--- src/rtl/compute_clock_pkg.sv ---
// Shared types and constants for the compute clock-gate sequencer.
// Latency: n/a (types, constants and one width helper only).
// Backpressure: n/a.
package compute_clock_pkg;

  typedef enum logic [2:0] {
    S_IDLE      = 3'd0,
    S_WAIT_LOCK = 3'd1,
    S_RUN       = 3'd2,
    S_STALL     = 3'd3,
    S_SETTLE    = 3'd4
  } state_e;

  localparam logic [1:0] EXIT_BUDGET = 2'd0;
  localparam logic [1:0] EXIT_STOP   = 2'd1;
  localparam logic [1:0] EXIT_LOCK   = 2'd2;

  // Width of the settle counter. A zero delay never uses the counter,
  // but the vector still needs at least one bit to be legal.
  function automatic int resume_cnt_w(input int resume_delay);
    int w;
    w = $clog2(resume_delay + 1);
    return (w < 1) ? 1 : w;
  endfunction

endpackage

--- src/rtl/sync_bit_2ff.sv ---
// Two-flop synchronizer for a single level signal; resets to 0.
// Latency: 2 clk cycles from a stable input to q.
// Backpressure: none (free-running level path).
// Ports: clk, rst_n (async active-low), d (async input), q (synchronized).
module sync_bit_2ff (
  input  logic clk,
  input  logic rst_n,
  input  logic d,
  output logic q
);

  logic meta_q;
  logic sync_q;

  always_ff @(posedge clk or negedge rst_n) begin
    if (!rst_n) begin
      meta_q <= 1'b0;
      sync_q <= 1'b0;
    end else begin
      meta_q <= d;
      sync_q <= meta_q;
    end
  end

  assign q = sync_q;

endmodule

--- src/rtl/compute_clock_gate_ctrl.sv ---
// Sequences the compute clock enable: budgeted/unbounded runs, stall freeze, settle resume.
// Latency: enable is a flop; decisions at edge k show on compute_clock_en in cycle k+1.
// Backpressure: stall_req levels freeze the enable; stall_ack confirms the freeze per requester.
// Ports: control_clock/sync_rst_n; locked (async); start/cycle_budget/stop run control;
//        stall_req/stall_ack handshake; compute_clock_en, running, done, exit_reason, cycle_count status.
module compute_clock_gate_ctrl
  import compute_clock_pkg::*;
#(
  parameter int N_REQ        = 4,
  parameter int COUNT_W      = 48,
  parameter int RESUME_DELAY = 2
) (
  input  logic               control_clock,
  input  logic               sync_rst_n,
  input  logic               locked,
  input  logic               start,
  input  logic [COUNT_W-1:0] cycle_budget,
  input  logic               stop,
  input  logic [N_REQ-1:0]   stall_req,
  output logic [N_REQ-1:0]   stall_ack,
  output logic               compute_clock_en,
  output logic               running,
  output logic               done,
  output logic [1:0]         exit_reason,
  output logic [COUNT_W-1:0] cycle_count
);

  localparam int RCW = resume_cnt_w(RESUME_DELAY);
  localparam logic [RCW-1:0] SETTLE_LAST = RCW'((RESUME_DELAY > 0) ? (RESUME_DELAY - 1) : 0);

  logic locked_s;

  sync_bit_2ff u_lock_sync (
    .clk   (control_clock),
    .rst_n (sync_rst_n),
    .d     (locked),
    .q     (locked_s)
  );

  state_e             state_q,   state_d;
  logic [COUNT_W-1:0] budget_q,  budget_d;
  logic [COUNT_W-1:0] count_q,   count_d;
  logic               en_q,      en_d;
  logic [N_REQ-1:0]   ack_q,     ack_d;
  logic               running_q, running_d;
  logic               done_q,    done_d;
  logic [1:0]         exit_q,    exit_d;
  logic [RCW-1:0]     settle_q,  settle_d;

  logic       any_req;
  logic       last_cycle;
  logic       end_run;
  logic [1:0] end_reason;

  always_comb begin
    state_d    = state_q;
    budget_d   = budget_q;
    running_d  = running_q;
    exit_d     = exit_q;
    settle_d   = settle_q;
    done_d     = 1'b0;
    end_run    = 1'b0;
    end_reason = EXIT_BUDGET;
    any_req    = |stall_req;

    // Count every enabled cycle; saturation only matters for unbounded runs.
    count_d = (en_q && (count_q != '1)) ? (count_q + COUNT_W'(1)) : count_q;

    // The current cycle is the final budgeted edge.
    last_cycle = en_q && (budget_q != '0) && ((count_q + COUNT_W'(1)) == budget_q);

    case (state_q)
      S_IDLE: begin
        // start beats a simultaneous stop; stop alone is meaningless here.
        if (start) begin
          budget_d  = cycle_budget;
          count_d   = '0;
          running_d = 1'b1;
          state_d   = S_WAIT_LOCK;
        end
      end
      S_WAIT_LOCK: begin
        if (stop) begin
          end_run    = 1'b1;
          end_reason = EXIT_STOP;
        end else if (locked_s) begin
          state_d = S_RUN;
        end
      end
      S_RUN: begin
        if (!locked_s) begin
          end_run    = 1'b1;
          end_reason = EXIT_LOCK;
        end else if (stop) begin
          end_run    = 1'b1;
          end_reason = EXIT_STOP;
        end else if (last_cycle) begin
          // Exhaustion outranks a stall landing on the same edge.
          end_run    = 1'b1;
          end_reason = EXIT_BUDGET;
        end else if (any_req) begin
          state_d = S_STALL;
        end
      end
      S_STALL: begin
        if (!locked_s) begin
          end_run    = 1'b1;
          end_reason = EXIT_LOCK;
        end else if (stop) begin
          end_run    = 1'b1;
          end_reason = EXIT_STOP;
        end else if (!any_req) begin
          settle_d = '0;
          state_d  = (RESUME_DELAY == 0) ? S_RUN : S_SETTLE;
        end
      end
      S_SETTLE: begin
        if (!locked_s) begin
          end_run    = 1'b1;
          end_reason = EXIT_LOCK;
        end else if (stop) begin
          end_run    = 1'b1;
          end_reason = EXIT_STOP;
        end else if (any_req) begin
          state_d = S_STALL;
        end else if (settle_q == SETTLE_LAST) begin
          state_d = S_RUN;
        end else begin
          settle_d = settle_q + RCW'(1);
        end
      end
      default: state_d = S_IDLE;
    endcase

    if (end_run) begin
      state_d   = S_IDLE;
      running_d = 1'b0;
      done_d    = 1'b1;
      exit_d    = end_reason;
    end

    en_d = (state_d == S_RUN);

    // Acks only once the enable has already been low for a cycle (state was
    // STALL before this edge) and the freeze continues past it.
    ack_d = ((state_q == S_STALL) && (state_d == S_STALL)) ? stall_req : '0;
  end

  always_ff @(posedge control_clock or negedge sync_rst_n) begin
    if (!sync_rst_n) begin
      state_q   <= S_IDLE;
      budget_q  <= '0;
      count_q   <= '0;
      en_q      <= 1'b0;
      ack_q     <= '0;
      running_q <= 1'b0;
      done_q    <= 1'b0;
      exit_q    <= EXIT_BUDGET;
      settle_q  <= '0;
    end else begin
      state_q   <= state_d;
      budget_q  <= budget_d;
      count_q   <= count_d;
      en_q      <= en_d;
      ack_q     <= ack_d;
      running_q <= running_d;
      done_q    <= done_d;
      exit_q    <= exit_d;
      settle_q  <= settle_d;
    end
  end

  assign compute_clock_en = en_q;
  assign stall_ack        = ack_q;
  assign running          = running_q;
  assign done             = done_q;
  assign exit_reason      = exit_q;
  assign cycle_count      = count_q;

endmodule

--- config.mk ---
export PLATFORM = ihp-sg13g2
export DESIGN_NAME = compute_clock_gate_ctrl
export DESIGN_NICKNAME = d
export VERILOG_FILES = /design/src/rtl/compute_clock_pkg.sv /design/src/rtl/sync_bit_2ff.sv /design/src/rtl/compute_clock_gate_ctrl.sv
export SDC_FILE = /design/constraint.sdc
export NUM_CORES = 1
export LEC_CHECK = 0
export ABC_AREA = 1
export ABC_CLOCK_PERIOD_IN_PS = 3340
export CORE_MARGIN = 20
export CORE_UTILIZATION = 58
export CTS_BUF_LIST = sg13g2_buf_8
export DETAILED_ROUTE_END_ITERATION = 8
export DONT_BUFFER_PORTS = 1
export PLACE_DENSITY = 0.84
export SLEW_MARGIN = 10
export SYNTH_ARGS = -nofsm -noshare
export SYNTH_HDL_FRONTEND = slang
export SYNTH_SLANG_ARGS = --single-unit
--- constraint.sdc ---
create_clock -name control_clock -period 3.34 [get_ports control_clock]
set_input_delay 0.167 -clock control_clock [delete_from_list [all_inputs] [get_ports control_clock]]
set_output_delay 0.167 -clock control_clock [all_outputs]
set_load 0.005 [all_outputs]
==> tab_implementation.tex, run 1 <==
\begin{tabular}{lr}
\hline
Metric & Value \\
\hline
\multicolumn{2}{l}{\textbf{Global route}} \\
\quad First-pass GRT wire length & roughly 36 mm \\
\quad Tot GR Track Use & 9.88\% \\
\quad Number of antenna violations at the first check in global routing & 0 \\
\quad Vias in the first global route & about 5300 \\
\quad Pin count of the biggest net entering global routing & 113 \\
\quad Overflow left after global routing & 0 \\
\multicolumn{2}{l}{\textbf{Worst setup path}} \\
\quad Critical Path Sink Type & register \\
\quad Category of the critical setup timing path & register to register \\
\quad Crit path from & cycle\_count[1]\$\_DFF\_PN0\_ \\
\quad Critical path launch point type & register \\
\quad Cell at the slowest stage of the critical path & sg13g2\_dfrbpq\_2 \\
\quad Crit path arrival time & 3920 ps \\
\quad Logic depth of the worst register-to-register path & 32 \\
\quad Maximum single-stage delay on the critical path & 200 ps \\
\quad Maximum fanout along the worst path & 3 \\
\quad Startpoint of the most critical register-to-register path & cycle\_count[1]\$\_DFF\_PN0\_ \\
\quad Data required, critical path & approximately 3500 ps \\
\multicolumn{2}{l}{\textbf{Power}} \\
\quad LEAKAGE & 0.392 uW \\
\quad Switching power & 1560 uW \\
\quad Final total power & approximately 5400 uW \\
\quad Proportion of power drawn by the clock network & 13.3\% \\
\quad Combinational share of power & 33.4\% \\
\quad Worst vdd rail ir drop & 5.89 mV \\
\quad Fraction of power spent switching nets & 28.7\% \\
\quad Sequential share of power & 53.3\% \\
\quad Design internal power & 3860 uW \\
\quad Pwr Density & around 400 nW/um\^{}2 \\
\multicolumn{2}{l}{\textbf{Detailed routing}} \\
\quad Post-DRT Antenna Nets & 0 \\
\quad Detailed-router iteration count before antenna repair & 5 \\
\quad Violation count after the first detailed-routing iteration & 330 \\
\quad Top sig layer & Metal4 \\
\quad Routed wire length on Metal3 & 9.84 mm \\
\quad Number of vias after detailed routing & 5646 \\
\quad Routed wire length & 24.3 mm \\
\quad Wire length on Metal4 & 1.29 mm \\
\quad Per-cell via count in the routed design & 6.35 \\
\quad Routed wire per std cell & 27.3 um \\
\quad Residual DRC count & 0 \\
\quad Routed length on Metal2 & 13.2 mm \\
\multicolumn{2}{l}{\textbf{Timing}} \\
\quad Upper clock frequency limit & between 0.2 and 0.3 GHz \\
\quad Number of setup violations in the final report & 61 \\
\quad Endpoints failing hold & 0 \\
\quad Fin worst setup slack & -473 ps \\
\quad Clock Skew & 5.92 ps \\
\quad Normalized max-slew margin & about nine tenths \\
\quad RSZ-0062 raised after global routing & true \\
\quad Slew at the pin closest to its max-slew limit & 301 ps \\
\quad Tightest hold margin & 40.7 ps \\
\quad Number of max-fanout violations in the final report & 1 \\
\quad Period minus WS final & 3810 ps \\
\quad Number of slew-limit violations in the final report & 0 \\
\quad Period Utilization, post-route & 114\% \\
\multicolumn{2}{l}{\textbf{Run status}} \\
\quad Outcome & finished with violations \\
\quad Violated checks & max-fanout violations, negative setup slack \\
\multicolumn{2}{l}{\textbf{Die}} \\
\quad Height of the die & around 180 um \\
\quad Number of tapcells & 0 \\
\quad Starting Density & 60.1\% \\
\quad Die Area & 31200 sq um \\
\quad Placeable core region & about 18000 sq um \\
\quad Die span in x & 177 um \\
\quad Number of standard-cell rows in the floorplan & 35 \\
\quad IO Count & between 100 and 150 \\
\multicolumn{2}{l}{\textbf{Place}} \\
\quad Placement-stage worst setup slack & -415 ps \\
\quad Routability congestion estimate from global placement & 0.531 \\
\quad IO buf count & 0 \\
\quad Placed wire-length estimate after detailed placement & about 17 mm \\
\quad Placed cell area & 11800 sq um \\
\multicolumn{2}{l}{\textbf{CTS}} \\
\quad Clock tree root buffer cell & sg13g2\_buf\_8 \\
\quad TritonCTS clock tree & done \\
\quad Number of sinks handled by clock tree synthesis & about 110 \\
\quad Latest clock arrival within the worst-skew pair & 230 ps \\
\quad Total clock buffers created by CTS & 17 \\
\quad Maximum clock insertion buffer count & 2 \\
\quad H-tree level count & 4 \\
\quad CTS clk-pin slew, worst paths & 40 ps \\
\multicolumn{2}{l}{\textbf{Final layout}} \\
\quad Synthesis-to-finish area growth & 23.9\% \\
\quad Post-layout utilization of the core & 74.4\% \\
\quad Antenna fix cells & 0 \\
\quad Fraction of final layout cells with drive strength greater than 1 & 12.1\% \\
\quad Final instance area & 13400 sq um \\
\quad Nets@finish & 933 \\
\multicolumn{2}{l}{\textbf{Synthesis}} \\
\quad Number of library cell types mapped by synthesis & 28 \\
\quad Post-synthesis sequential area ratio & approximately 50\% \\
\quad Synthesized cell area & 10800 sq um \\
\quad Synthesis Warnings & 1 \\
\quad Gate count after technology mapping & 667 \\
\quad Mean cell area of the mapped netlist & 16.2 sq um \\
\quad Number of storage elements in the synthesis netlist & about 110 \\
\quad Synthesized Nets & 724 \\
\multicolumn{2}{l}{\textbf{Job}} \\
\quad Max\_cap viols & 0 \\
\multicolumn{2}{l}{\textbf{Worst hold path}} \\
\quad Worst hold path class & input port to asynchronous set/reset pin \\
\hline
\end{tabular}
synth_stat cells:
library cell       n  area (sq um)
sg13g2_nand2_2     8          87.1
sg13g2_nand2_1    61           443
sg13g2_dfrbpq_1  112          5490
sg13g2_nor3_2     14           229
sg13g2_buf_8       1          23.6
sg13g2_xnor2_1    44           639
sg13g2_and2_1      4          36.3
sg13g2_buf_2       1          9.07
sg13g2_buf_4       1          14.5
sg13g2_nor2_2      1          10.9
sg13g2_a21oi_1    73           662
sg13g2_nand4_1    23           250
sg13g2_inv_1      83           452
sg13g2_o21ai_1    56           508
sg13g2_mux2_1     35           635
sg13g2_nand2b_1    7          63.5
sg13g2_nor4_1     15           163
sg13g2_nor3_1     12           109
sg13g2_nand3b_1    3          38.1
sg13g2_nor2_1     53           385
sg13g2_nand2b_2    1          14.5
sg13g2_xor2_1     12           174
sg13g2_nand3_1    18           163
sg13g2_nor2b_2     1          12.7
sg13g2_buf_1      20           145
sg13g2_inv_2       1          7.26
sg13g2_nor2b_1     5          45.4
sg13g2_a221oi_1    2          29.0
path summary, 6_finish.rpt:
kind | end | slack, ps
worst max-delay path | cycle_count[41]$_DFF_PN0_ | -470
worst min-delay path | budget_q[35]$_DFFE_PN0P_ | 40
worst max register to register | cycle_count[41]$_DFF_PN0_ | -470
worst min register to register | u_lock_sync.q$_DFF_PN0_ | 200
max in group asynchronous | budget_q[4]$_DFFE_PN0P_ | 3210
min in group control_clock | stall_ack[2]$_DFF_PN0_ | 40
flip-flops by register name (all words and copies together), names as in the netlist:
name                flops
running                 1
compute_clock_en        1
stall_ack               4
settle_q                2
u_lock_sync.meta_q      1
budget_q               48
cycle_count            48
state_q                 3
exit_reason             2
u_lock_sync.q           1
done                    1
power groups by stage:
stage               clock (uW)  combinational [uW]  sequential, uW
floorplan                    0                1020            2780
global placement             0                1400            2880
detailed placement           0                1470            2890
CTS                        729                1530            2880
global route               779                1970            2940
finish                     722                1810            2880
timing repair:
action | CTS | global route
endpoints found under the hold margin | 1 | 0
pin swaps | 6 | 22
resized for setup | 14 | 40
hold buffers | 1 | 0
setup endpoints to repair | 61 | 62
setup buffers | 67 | 20
cells by family (layout without fill, tap and decap cells):
family / count (synthesis) / in the layout / share of synthesized area (%)
and+or+nand+nor: 226 / 226 / 18.9
muxes: 35 / 35 / 5.86
buffers and inverters: 107 / 329 / 6.01
xor gates and xnor gates: 56 / 56 / 7.50
AOI/OAI and AO/OA: 131 / 131 / 11.1
DFF: 112 / 112 / 50.6
layout make-up:
type | instances | area (sq um)
Sequential cell | 112 | 5490
Multi-Input combinational cell | 448 | 4820
Fill cell | 741 | 4610
Timing Repair Buffer | 213 | 2130
Inverter | 84 | 492
Clock buffer | 17 | 401
Clock inverter | 15 | 81.6
through the flow:
step | std cells | setup TNS [ps]
global placement | 774 | -5710
finish | 889 | -18730
global route | 889 | -36750
floorplan | 667 | -6890
CTS | 870 | -8610
detailed placement | 774 | -15070
worst max-delay path, delay by kind of cell (launching register included):
family                 cells  cell delay (ps)
AO/OA/AOI/OAI              1               50
AND/OR/NAND/NOR           18             2420
flip-flops                 1              200
buffers and inverters     13             1020
per-layer routing:
metal / global-route usage [%] / vias to the layer above
Metal1: - / 2752
Metal5: 0 / -
Metal2: 26.8 / 2654
Metal3: 14.2 / 240
Metal4: 0.0733 / 0
placed cells by master (no fill, tap or decap), drive strengths merged:
cell / Yosys / layout
nand4: 23 / 23
nor2b: 6 / 6
xnor2: 44 / 44
a21oi: 73 / 73
nand2: 69 / 69
o21ai: 56 / 56
buf: 23 / 229
nand3: 18 / 18
nand3b: 3 / 3
nor3: 26 / 26
dfrbpq: 112 / 112
xor2: 12 / 12
dlygate4sd3: 0 / 1
mux2: 35 / 35
a221oi: 2 / 2
nor2: 54 / 54
and2: 4 / 4
inv: 84 / 99
nand2b: 8 / 8
nor4: 15 / 15
(Power assumes the default switching activity.)
==> run 2, diff against run 1 <==
--- a/config.mk
+++ b/config.mk
@@ -13,6 +13,7 @@
 export DETAILED_ROUTE_END_ITERATION = 8
 export DONT_BUFFER_PORTS = 1
 export PLACE_DENSITY = 0.84
+export REMOVE_ABC_BUFFERS = 1
 export SLEW_MARGIN = 10
 export SYNTH_ARGS = -nofsm -noshare
 export SYNTH_HDL_FRONTEND = slang
==> run 2 against run 1 <==
  * The run still ends with max-fanout violations, negative setup slack unresolved
  * Utilization shrank 0.23 points
  * Via count grew 0.99%
  * Worst hold slack lost 2.6 ps
  * Final area shrank 0.31%
  * Clock skew grew 7.4 ps
  * First-iteration DRC count grew 12%
  * Critical path depth grew 18
  * Fmax shrank 1.4%
  * Clock-buffer cell count is the same
  * Routed wire length grew 0.69%
  * Total power grew 0.81%
  * Sequential cell count is the same
==> tab_implementation.tex, run 2 (synthesized netlist as in run 1, its figures left out) <==
\begin{tabular}{lr}
\hline
Metric & Value \\
\hline
\multicolumn{2}{l}{\textbf{Detailed routing}} \\
\quad Post-DRT Antenna Nets & 0 (unchanged) \\
\quad Residual DRC count & 0 (unchanged) \\
\quad Routed wire length & 24.5 mm (+0.69\%) \\
\quad Routed wire per std cell & 27.6 um (+1.0\%) \\
\quad Number of vias after detailed routing & 5702 (+0.99\%) \\
\quad Violation count after the first detailed-routing iteration & 369 (+12\%) \\
\quad Per-cell via count in the routed design & 6.44 (+1.3\%) \\
\quad Detailed-router iteration count before antenna repair & 4 (-1) \\
\multicolumn{2}{l}{\textbf{Final layout}} \\
\quad Antenna fix cells & 0 (unchanged) \\
\quad Leading cell type in the layout, fill and taps excluded & sg13g2\_buf\_1 \\
\quad Synthesis-to-finish area growth & 23.5\% \\
\quad Fraction of final layout cells with drive strength greater than 1 & 12.2\% (+0.041 points) \\
\quad Commonest non-fill, non-tap cells in the layout & 185 x sg13g2\_buf\_1, 109 x sg13g2\_dfrbpq\_1, 81 x sg13g2\_inv\_1 \\
\quad Final instance area & 13400 sq um (-0.31\%) \\
\quad Final non-filler cell total & 886 (-0.34\%) \\
\quad Nets@finish & 945 (+1.3\%) \\
\multicolumn{2}{l}{\textbf{Die}} \\
\quad IO Count & 114 (unchanged) \\
\quad Height of the die & 177 um (unchanged) \\
\quad Number of tapcells & 0 (unchanged) \\
\quad Starting Density & 60.1\% (unchanged) \\
\quad Number of standard-cell rows in the floorplan & 35 (unchanged) \\
\quad Die Area & 31200 sq um (unchanged) \\
\quad Placeable core region & 18000 sq um (unchanged) \\
\quad Die span in x & 177 um (unchanged) \\
\multicolumn{2}{l}{\textbf{Worst setup path}} \\
\quad Reg-to-reg setup timing slack & -510 ps (-40 ps) \\
\quad Maximum single-stage delay on the critical path & 190 ps (about the same) \\
\quad Maximum fanout along the worst path & 3 (unchanged) \\
\quad Cell at the slowest stage of the critical path & sg13g2\_dfrbpq\_2 \\
\quad Critical Path Sink Type & primary output \\
\quad Crit-path most repeated cell & sg13g2\_buf\_1 \\
\quad Data required, critical path & 3170 ps (-280 ps) \\
\quad Crit path from & cycle\_count[1]\$\_DFF\_PN0\_ \\
\quad Startpoint of the most critical register-to-register path & cycle\_count[1]\$\_DFF\_PN0\_ \\
\quad Critical path launch point type & register \\
\quad End of the worst register-to-register path & stall\_ack[0]\$\_DFF\_PN0\_ \\
\quad Logic depth of the worst register-to-register path & 32 (unchanged) \\
\quad Category of the critical setup timing path & register to primary output \\
\quad Crit path arrival time & 3700 ps (-220 ps) \\
\multicolumn{2}{l}{\textbf{Timing}} \\
\quad TNS Setup & -23460 ps (-4740 ps) \\
\quad Number of setup violations in the final report & 63 (+3.3\%) \\
\quad Endpoints failing hold & 0 (unchanged) \\
\quad Number of slew-limit violations in the final report & 0 (unchanged) \\
\quad Slew at the pin closest to its max-slew limit & 303 ps (+2.55 ps) \\
\quad Period Utilization, post-route & 116\% (+1.6 points) \\
\quad Clock Skew & 13.3 ps (+7.37 ps) \\
\quad RSZ-0062 raised after global routing & true \\
\quad Period minus WS final & 3870 ps (+52.6 ps) \\
\quad Upper clock frequency limit & 0.259 GHz (-1.4\%) \\
\quad Number of max-fanout violations in the final report & 1 (unchanged) \\
\quad Fin worst setup slack & -525 ps (-52.6 ps) \\
\quad Normalized max-slew margin & 87.9\% (-0.10 points) \\
\multicolumn{2}{l}{\textbf{CTS}} \\
\quad Number of sinks handled by clock tree synthesis & 112 (unchanged) \\
\quad Maximum clock insertion buffer count & 2 (unchanged) \\
\quad H-tree level count & 4 (unchanged) \\
\quad CTS clk-pin slew, worst paths & 30 ps (about the same) \\
\quad Clock tree root buffer cell & sg13g2\_buf\_8 \\
\quad Total clock buffers created by CTS & 17 (unchanged) \\
\quad TritonCTS clock tree & done \\
\quad Latest clock arrival within the worst-skew pair & 240 ps (about the same) \\
\multicolumn{2}{l}{\textbf{Power}} \\
\quad Final total power & 5460 uW (+0.81\%) \\
\quad LEAKAGE & 0.400 uW (+1.9\%) \\
\quad Worst vdd rail ir drop & 3.32 mV (-44\%) \\
\quad Switching power & 1570 uW (+0.58\%) \\
\quad Fraction of power spent switching nets & 28.7\% (-0.066 points) \\
\quad Pwr Density & 408 nW/um\^{}2 (+1.1\%) \\
\quad Design internal power & 3890 uW (+0.90\%) \\
\quad Sequential share of power & 53.0\% (-0.3 points) \\
\quad Combinational share of power & 34.4\% (+1.0 points) \\
\quad Proportion of power drawn by the clock network & 12.6\% (-0.7 points) \\
\multicolumn{2}{l}{\textbf{Place}} \\
\quad Placed wire-length estimate after detailed placement & 17.4 mm (+4.0\%) \\
\quad Placed cell count & 779 (+0.65\%) \\
\quad IO buf count & 0 (unchanged) \\
\quad Placed cell area & 11800 sq um (-0.54\%) \\
\quad Routability congestion estimate from global placement & 0.542 (+2.0\%) \\
\multicolumn{2}{l}{\textbf{Global route}} \\
\quad Pin count of the biggest net entering global routing & 113 (unchanged) \\
\quad First-pass GRT wire length & 37.0 mm (+3.6\%) \\
\quad Overflow left after global routing & 0 (unchanged) \\
\quad Vias in the first global route & 5488 (+4.1\%) \\
\quad Tot GR Track Use & 10.3\% (+0.42 points) \\
\quad Number of antenna violations at the first check in global routing & 0 (unchanged) \\
\multicolumn{2}{l}{\textbf{Run status}} \\
\quad Violated checks & max-fanout violations, negative setup slack \\
\quad Outcome & finished with violations \\
\multicolumn{2}{l}{\textbf{Job}} \\
\quad Max\_cap viols & 0 (unchanged) \\
\multicolumn{2}{l}{\textbf{Worst hold path}} \\
\quad Worst hold path class & input port to asynchronous set/reset pin \\
\hline
\end{tabular}
-- run 2: changes by cell type in the layout (fill, tap and decap cells not counted), sizes merged --
cell  before  now
buf      229  241
inv       99   84
-- run 2: timing repair --
| item | CTS | global route |
|---|---|---|
| hold endpoints to repair | 1 | 0 |
| gates resized for setup | 35 | 31 |
| pin swaps | 11 | 8 |
| hold buffers | 1 | 0 |
| setup endpoints to repair | 62 | 63 |
| setup buffers | 78 | 14 |
-- run 2: power by group through the flow --
stage / sequential [uW] / clock (uW) / combinational [uW]
global placement: 2880 / 0 / 1370
floorplan: 2780 / 0 / 1080
global route: 2940 / 740 / 2040
finish: 2890 / 687 / 1880
CTS: 2890 / 697 / 1620
detailed placement: 2900 / 0 / 1440
-- run 2: metal layers --
metal / track usage [%] / wire length, um / up-vias
Metal5: 0 / 0 / -
Metal4: 0.645 / 1260 / 0
Metal3: 14.9 / 10000 / 263
Metal2: 27.3 / 13200 / 2652
Metal1: - / - / 2787
-- run 2: through the flow --
stage | setup WS [ps] | util [%] | hold WS (ps)
5_1_grt | -822 | 74.2 | 19.7
3_3_place_gp | -228 | 65.3 | 190
2_1_floorplan | -1310 | - | 184
3_5_place_dp | -571 | 65.3 | 191
4_1_cts | -315 | 71.9 | 22.2
6_report | -525 | 74.2 | 38.1
-- run 2: worst max-delay path: cells and delay by family, from the launching register on --
family,cells,cell delay [ps]
buffers and inverters,50,3290
flip-flops,1,190
-- run 2: area by class of cell --
cell class	count	area (sq um)
flip-flops and latches	112	5490
multi-input cells	448	4800
fillers	712	4660
repair buffers	225	2220
inverters	84	466
clock buffers	17	401
-- run 2: how the worst max path moves through the flow --
stage,to,cells past startpoint
global route,stall_ack[3]$_DFF_PN0_,30
global placement,stall_ack[2]$_DFF_PN0_,31
CTS,stall_ack[0]$_DFF_PN0_,31
finish,cycle_count[1],50
detailed placement,stall_ack[0]$_DFF_PN0_,29
floorplan,cycle_count[17]$_DFF_PN0_,23
==> run 3, diff against run 2 <==
--- a/config.mk
+++ b/config.mk
@@ -6,13 +6,13 @@
 export NUM_CORES = 1
 export LEC_CHECK = 0
 export ABC_AREA = 1
-export ABC_CLOCK_PERIOD_IN_PS = 3340
+export ABC_CLOCK_PERIOD_IN_PS = 3300
 export CORE_MARGIN = 20
 export CORE_UTILIZATION = 58
 export CTS_BUF_LIST = sg13g2_buf_8
 export DETAILED_ROUTE_END_ITERATION = 8
 export DONT_BUFFER_PORTS = 1
-export PLACE_DENSITY = 0.84
+export PLACE_DENSITY = 0.8
 export REMOVE_ABC_BUFFERS = 1
 export SLEW_MARGIN = 10
 export SYNTH_ARGS = -nofsm -noshare
==> constraint.sdc (replaced) <==
create_clock -name control_clock -period 3.3 [get_ports control_clock]
set_input_delay 0.165 -clock control_clock [delete_from_list [all_inputs] [get_ports control_clock]]
set_output_delay 0.165 -clock control_clock [all_outputs]
set_load 0.005 [all_outputs]
==> run 3 against run 2 <==
  * The run still ends with max-fanout violations, negative setup slack unresolved
  * Clock skew down 1.0 ps
  * Via count down 2.4%
  * Worst setup slack worse by 120 ps
  * Critical path depth down 18
  * Combinational power up 6%
  * Critical path type is now register to register
  * Largest power group unchanged
  * Highest routed layer unchanged
==> tab_implementation.tex, run 3 (synthesized netlist as in run 1, its figures left out) <==
\begin{tabular}{lr}
\hline
Metric & Value \\
\hline
\multicolumn{2}{l}{\textbf{Run status}} \\
\quad Outcome & finished with violations \\
\quad Violated checks & max-fanout violations, negative setup slack \\
\multicolumn{2}{l}{\textbf{Timing}} \\
\quad Number of slew-limit violations in the final report & 0 (unchanged) \\
\quad Endpoints failing hold & 0 (unchanged) \\
\quad Number of setup violations in the final report & 62 (-1.6\%) \\
\quad Number of max-fanout violations in the final report & 1 (unchanged) \\
\quad Tightest hold margin & 24.4 ps (-13.7 ps) \\
\quad RSZ-0062 raised after global routing & true \\
\quad TNS Setup & -29030 ps (-5570 ps) \\
\quad Normalized max-slew margin & 89.6\% (+1.7 points) \\
\quad Clock Skew & 12.3 ps (-1.03 ps) \\
\quad Upper clock frequency limit & 0.253 GHz \\
\quad Period minus WS final & $\sim$3900 ps \\
\quad Fin worst setup slack & -648 ps (-122 ps) \\
\quad Period Utilization, post-route & 120\% \\
\quad Slew at the pin closest to its max-slew limit & 262 ps (-41.6 ps) \\
\multicolumn{2}{l}{\textbf{Global route}} \\
\quad Vias in the first global route & 5376 (-2.0\%) \\
\quad Tot GR Track Use & 10.1\% (-0.21 points) \\
\quad Pin count of the biggest net entering global routing & 113 (unchanged) \\
\quad First-pass GRT wire length & 36.1 mm (-2.3\%) \\
\quad Overflow left after global routing & 0 (unchanged) \\
\quad Number of antenna violations at the first check in global routing & 0 (unchanged) \\
\multicolumn{2}{l}{\textbf{Detailed routing}} \\
\quad Routed wire per std cell & 27.7 um (+0.36\%) \\
\quad Violation count after the first detailed-routing iteration & 294 (-20\%) \\
\quad Routed length on Metal2 & 12.8 mm (-3.2\%) \\
\quad Wire length on Metal4 & 1.40 mm (+11\%) \\
\quad Detailed-router iteration count before antenna repair & 4 (unchanged) \\
\quad Routed wire length on Metal3 & 10.1 mm (+0.70\%) \\
\quad Residual DRC count & 0 (unchanged) \\
\quad Post-DRT Antenna Nets & 0 (unchanged) \\
\quad Routed wire length & 24.3 mm (-0.89\%) \\
\quad Number of vias after detailed routing & 5565 (-2.4\%) \\
\quad Per-cell via count in the routed design & 6.36 (-1.2\%) \\
\multicolumn{2}{l}{\textbf{Place}} \\
\quad Routability congestion estimate from global placement & 0.544 (+0.39\%) \\
\quad IO buf count & 0 (unchanged) \\
\quad Placed wire-length estimate after detailed placement & 16.9 mm (-2.8\%) \\
\multicolumn{2}{l}{\textbf{Power}} \\
\quad Pwr Density & 414 nW/um\^{}2 (+1.5\%) \\
\quad LEAKAGE & 0.387 uW (-3.1\%) \\
\quad Worst vdd rail ir drop & 17.8 mV (+430\%) \\
\multicolumn{2}{l}{\textbf{Die}} \\
\quad Die span in x & 177 um (unchanged) \\
\quad IO Count & 114 (unchanged) \\
\quad Placeable core region & 18000 sq um (unchanged) \\
\quad Number of tapcells & 0 (unchanged) \\
\quad Starting Density & 60.1\% (unchanged) \\
\quad Height of the die & 177 um (unchanged) \\
\quad Die Area & 31200 sq um (unchanged) \\
\quad Number of standard-cell rows in the floorplan & 35 (unchanged) \\
\multicolumn{2}{l}{\textbf{CTS}} \\
\quad TritonCTS clock tree & done \\
\quad Maximum clock insertion buffer count & 2 (unchanged) \\
\quad Latest clock arrival within the worst-skew pair & 240 ps (about the same) \\
\quad Clock tree root buffer cell & sg13g2\_buf\_8 \\
\quad Number of sinks handled by clock tree synthesis & 112 (unchanged) \\
\quad H-tree level count & 4 (unchanged) \\
\quad CTS clk-pin slew, worst paths & 30 ps (about the same) \\
\quad Total clock buffers created by CTS & 17 (unchanged) \\
\multicolumn{2}{l}{\textbf{Final layout}} \\
\quad Fraction of final layout cells with drive strength greater than 1 & 13.4\% (+1.2 points) \\
\quad Commonest non-fill, non-tap cells in the layout & 172 x sg13g2\_buf\_1, 109 x sg13g2\_dfrbpq\_1, 79 x sg13g2\_inv\_1 \\
\quad Synthesis-to-finish area growth & 25.1\% \\
\quad Combined flip-flop and latch cell area & 5490 sq um (unchanged) \\
\quad Leading cell type in the layout, fill and taps excluded & sg13g2\_buf\_1 \\
\quad Filler Cells Inserted & 737 (+3.5\%) \\
\quad Antenna fix cells & 0 (unchanged) \\
\quad Post-layout utilization of the core & 75.2\% (+0.97 points) \\
\quad Nets@finish & 934 (-1.2\%) \\
\quad Area used by multi-input combinational logic & 4830 sq um (+0.60\%) \\
\multicolumn{2}{l}{\textbf{Worst setup path}} \\
\quad Crit-path most repeated cell & sg13g2\_nor3\_2 \\
\quad Maximum single-stage delay on the critical path & 210 ps (+20 ps) \\
\quad Dominant delay contributor by cell family on the critical path & simple AND/OR/NAND/NOR gates \\
\quad Data required, critical path & 3410 ps (+240 ps) \\
\quad Worst Path Buf+Inv & 5 (-90\%) \\
\quad Critical Path Sink Type & register \\
\quad Crit path arrival time & 4060 ps (+360 ps) \\
\quad Category of the critical setup timing path & register to register \\
\quad Critical path launch point type & register \\
\quad Cell at the slowest stage of the critical path & sg13g2\_dfrbpq\_2 \\
\quad Maximum fanout along the worst path & 8 (+5) \\
\multicolumn{2}{l}{\textbf{Job}} \\
\quad Max\_cap viols & 0 (unchanged) \\
\multicolumn{2}{l}{\textbf{Worst hold path}} \\
\quad Worst hold path class & input port to register \\
\hline
\end{tabular}
==> run 3: changes by cell type in the layout (fill, tap and decap cells not counted), moves of 2 or more <==
cell and change:
sg13g2_inv_2 +2, sg13g2_buf_16 +6, sg13g2_nor2_2 +2, sg13g2_nor2_1 -2
sg13g2_buf_2 -4, sg13g2_buf_1 -13, sg13g2_a21oi_1 +2, sg13g2_a21oi_2 -2
sg13g2_inv_1 -2, sg13g2_nor3_1 -2, sg13g2_nor3_2 +2
==> run 3: power breakdown <==
| part | internal (uW) | switching [uW] | total (uW) |
|---|---|---|---|
| clock | 376 | 317 | 693 |
| combinational | 1080 | 922 | 2000 |
| sequential | 2570 | 347 | 2920 |
| total | 4030 | 1590 | 5610 |
==> run 3: layout make-up <==
| class | instances | area share, % |
|---|---|---|
| Clock buffer | 17 | 2.96 |
| Inverter | 84 | 3.47 |
| Multi-Input combinational cell | 448 | 35.6 |
| Sequential cell | 112 | 40.5 |
| Timing Repair Buffer | 214 | 17.4 |
==> run 3: metal layers <==
| layer | share of wire [%] | vias to the layer above | global-route usage (%) |
|---|---|---|---|
| Metal2 | 53 | 2573 | 26.6 |
| Metal5 | 0 | - | 0 |
| Metal1 | - | 2747 | - |
| Metal3 | 42 | 245 | 15.0 |
| Metal4 | 5.8 | 0 | 0.205 |
==> run 3: path summary, 6_finish.rpt <==
| path | from | endpoint | slack [ps] | depth (start not counted) |
|---|---|---|---|---|
| min in group asynchronous | sync_rst_n | budget_q[40]$_DFFE_PN0P_ | 40 | 0 |
| worst max register to register | cycle_count[2]$_DFF_PN0_ | exit_reason[1]$_DFFE_PN0P_ | -650 | 32 |
| worst min register to register | u_lock_sync.meta_q$_DFF_PN0_ | u_lock_sync.q$_DFF_PN0_ | 200 | 0 |
| worst max-delay path | cycle_count[2]$_DFF_PN0_ | exit_reason[1]$_DFFE_PN0P_ | -650 | 32 |
| worst min-delay path | stall_req[1] | stall_ack[1]$_DFF_PN0_ | 20 | 2 |
| max in group asynchronous | sync_rst_n | cycle_count[3]$_DFF_PN0_ | 3210 | 0 |
==> run 3: metrics by stage <==
step	setup WS (ps)	cells	power, uW	cell area, sq um
2_1_floorplan	-1350	644	3910	10600
5_1_grt	-905	875	5900	13600
6_report	-648	875	5610	13600
3_5_place_dp	-528	787	4400	11800
3_3_place_gp	-287	787	4320	11800
4_1_cts	-376	849	5390	13100
==> run 3: what timing repair did <==
| item | 4_1_cts | 5_1_grt |
|---|---|---|
| endpoints found under the setup margin | 62 | 62 |
| hold buffers | 1 | 0 |
| pin swaps | 10 | 16 |
| hold endpoints to repair | 1 | 0 |
| gates cloned | 0 | 0 |
| setup buffers | 52 | 30 |
| gates resized for setup | 64 | 37 |
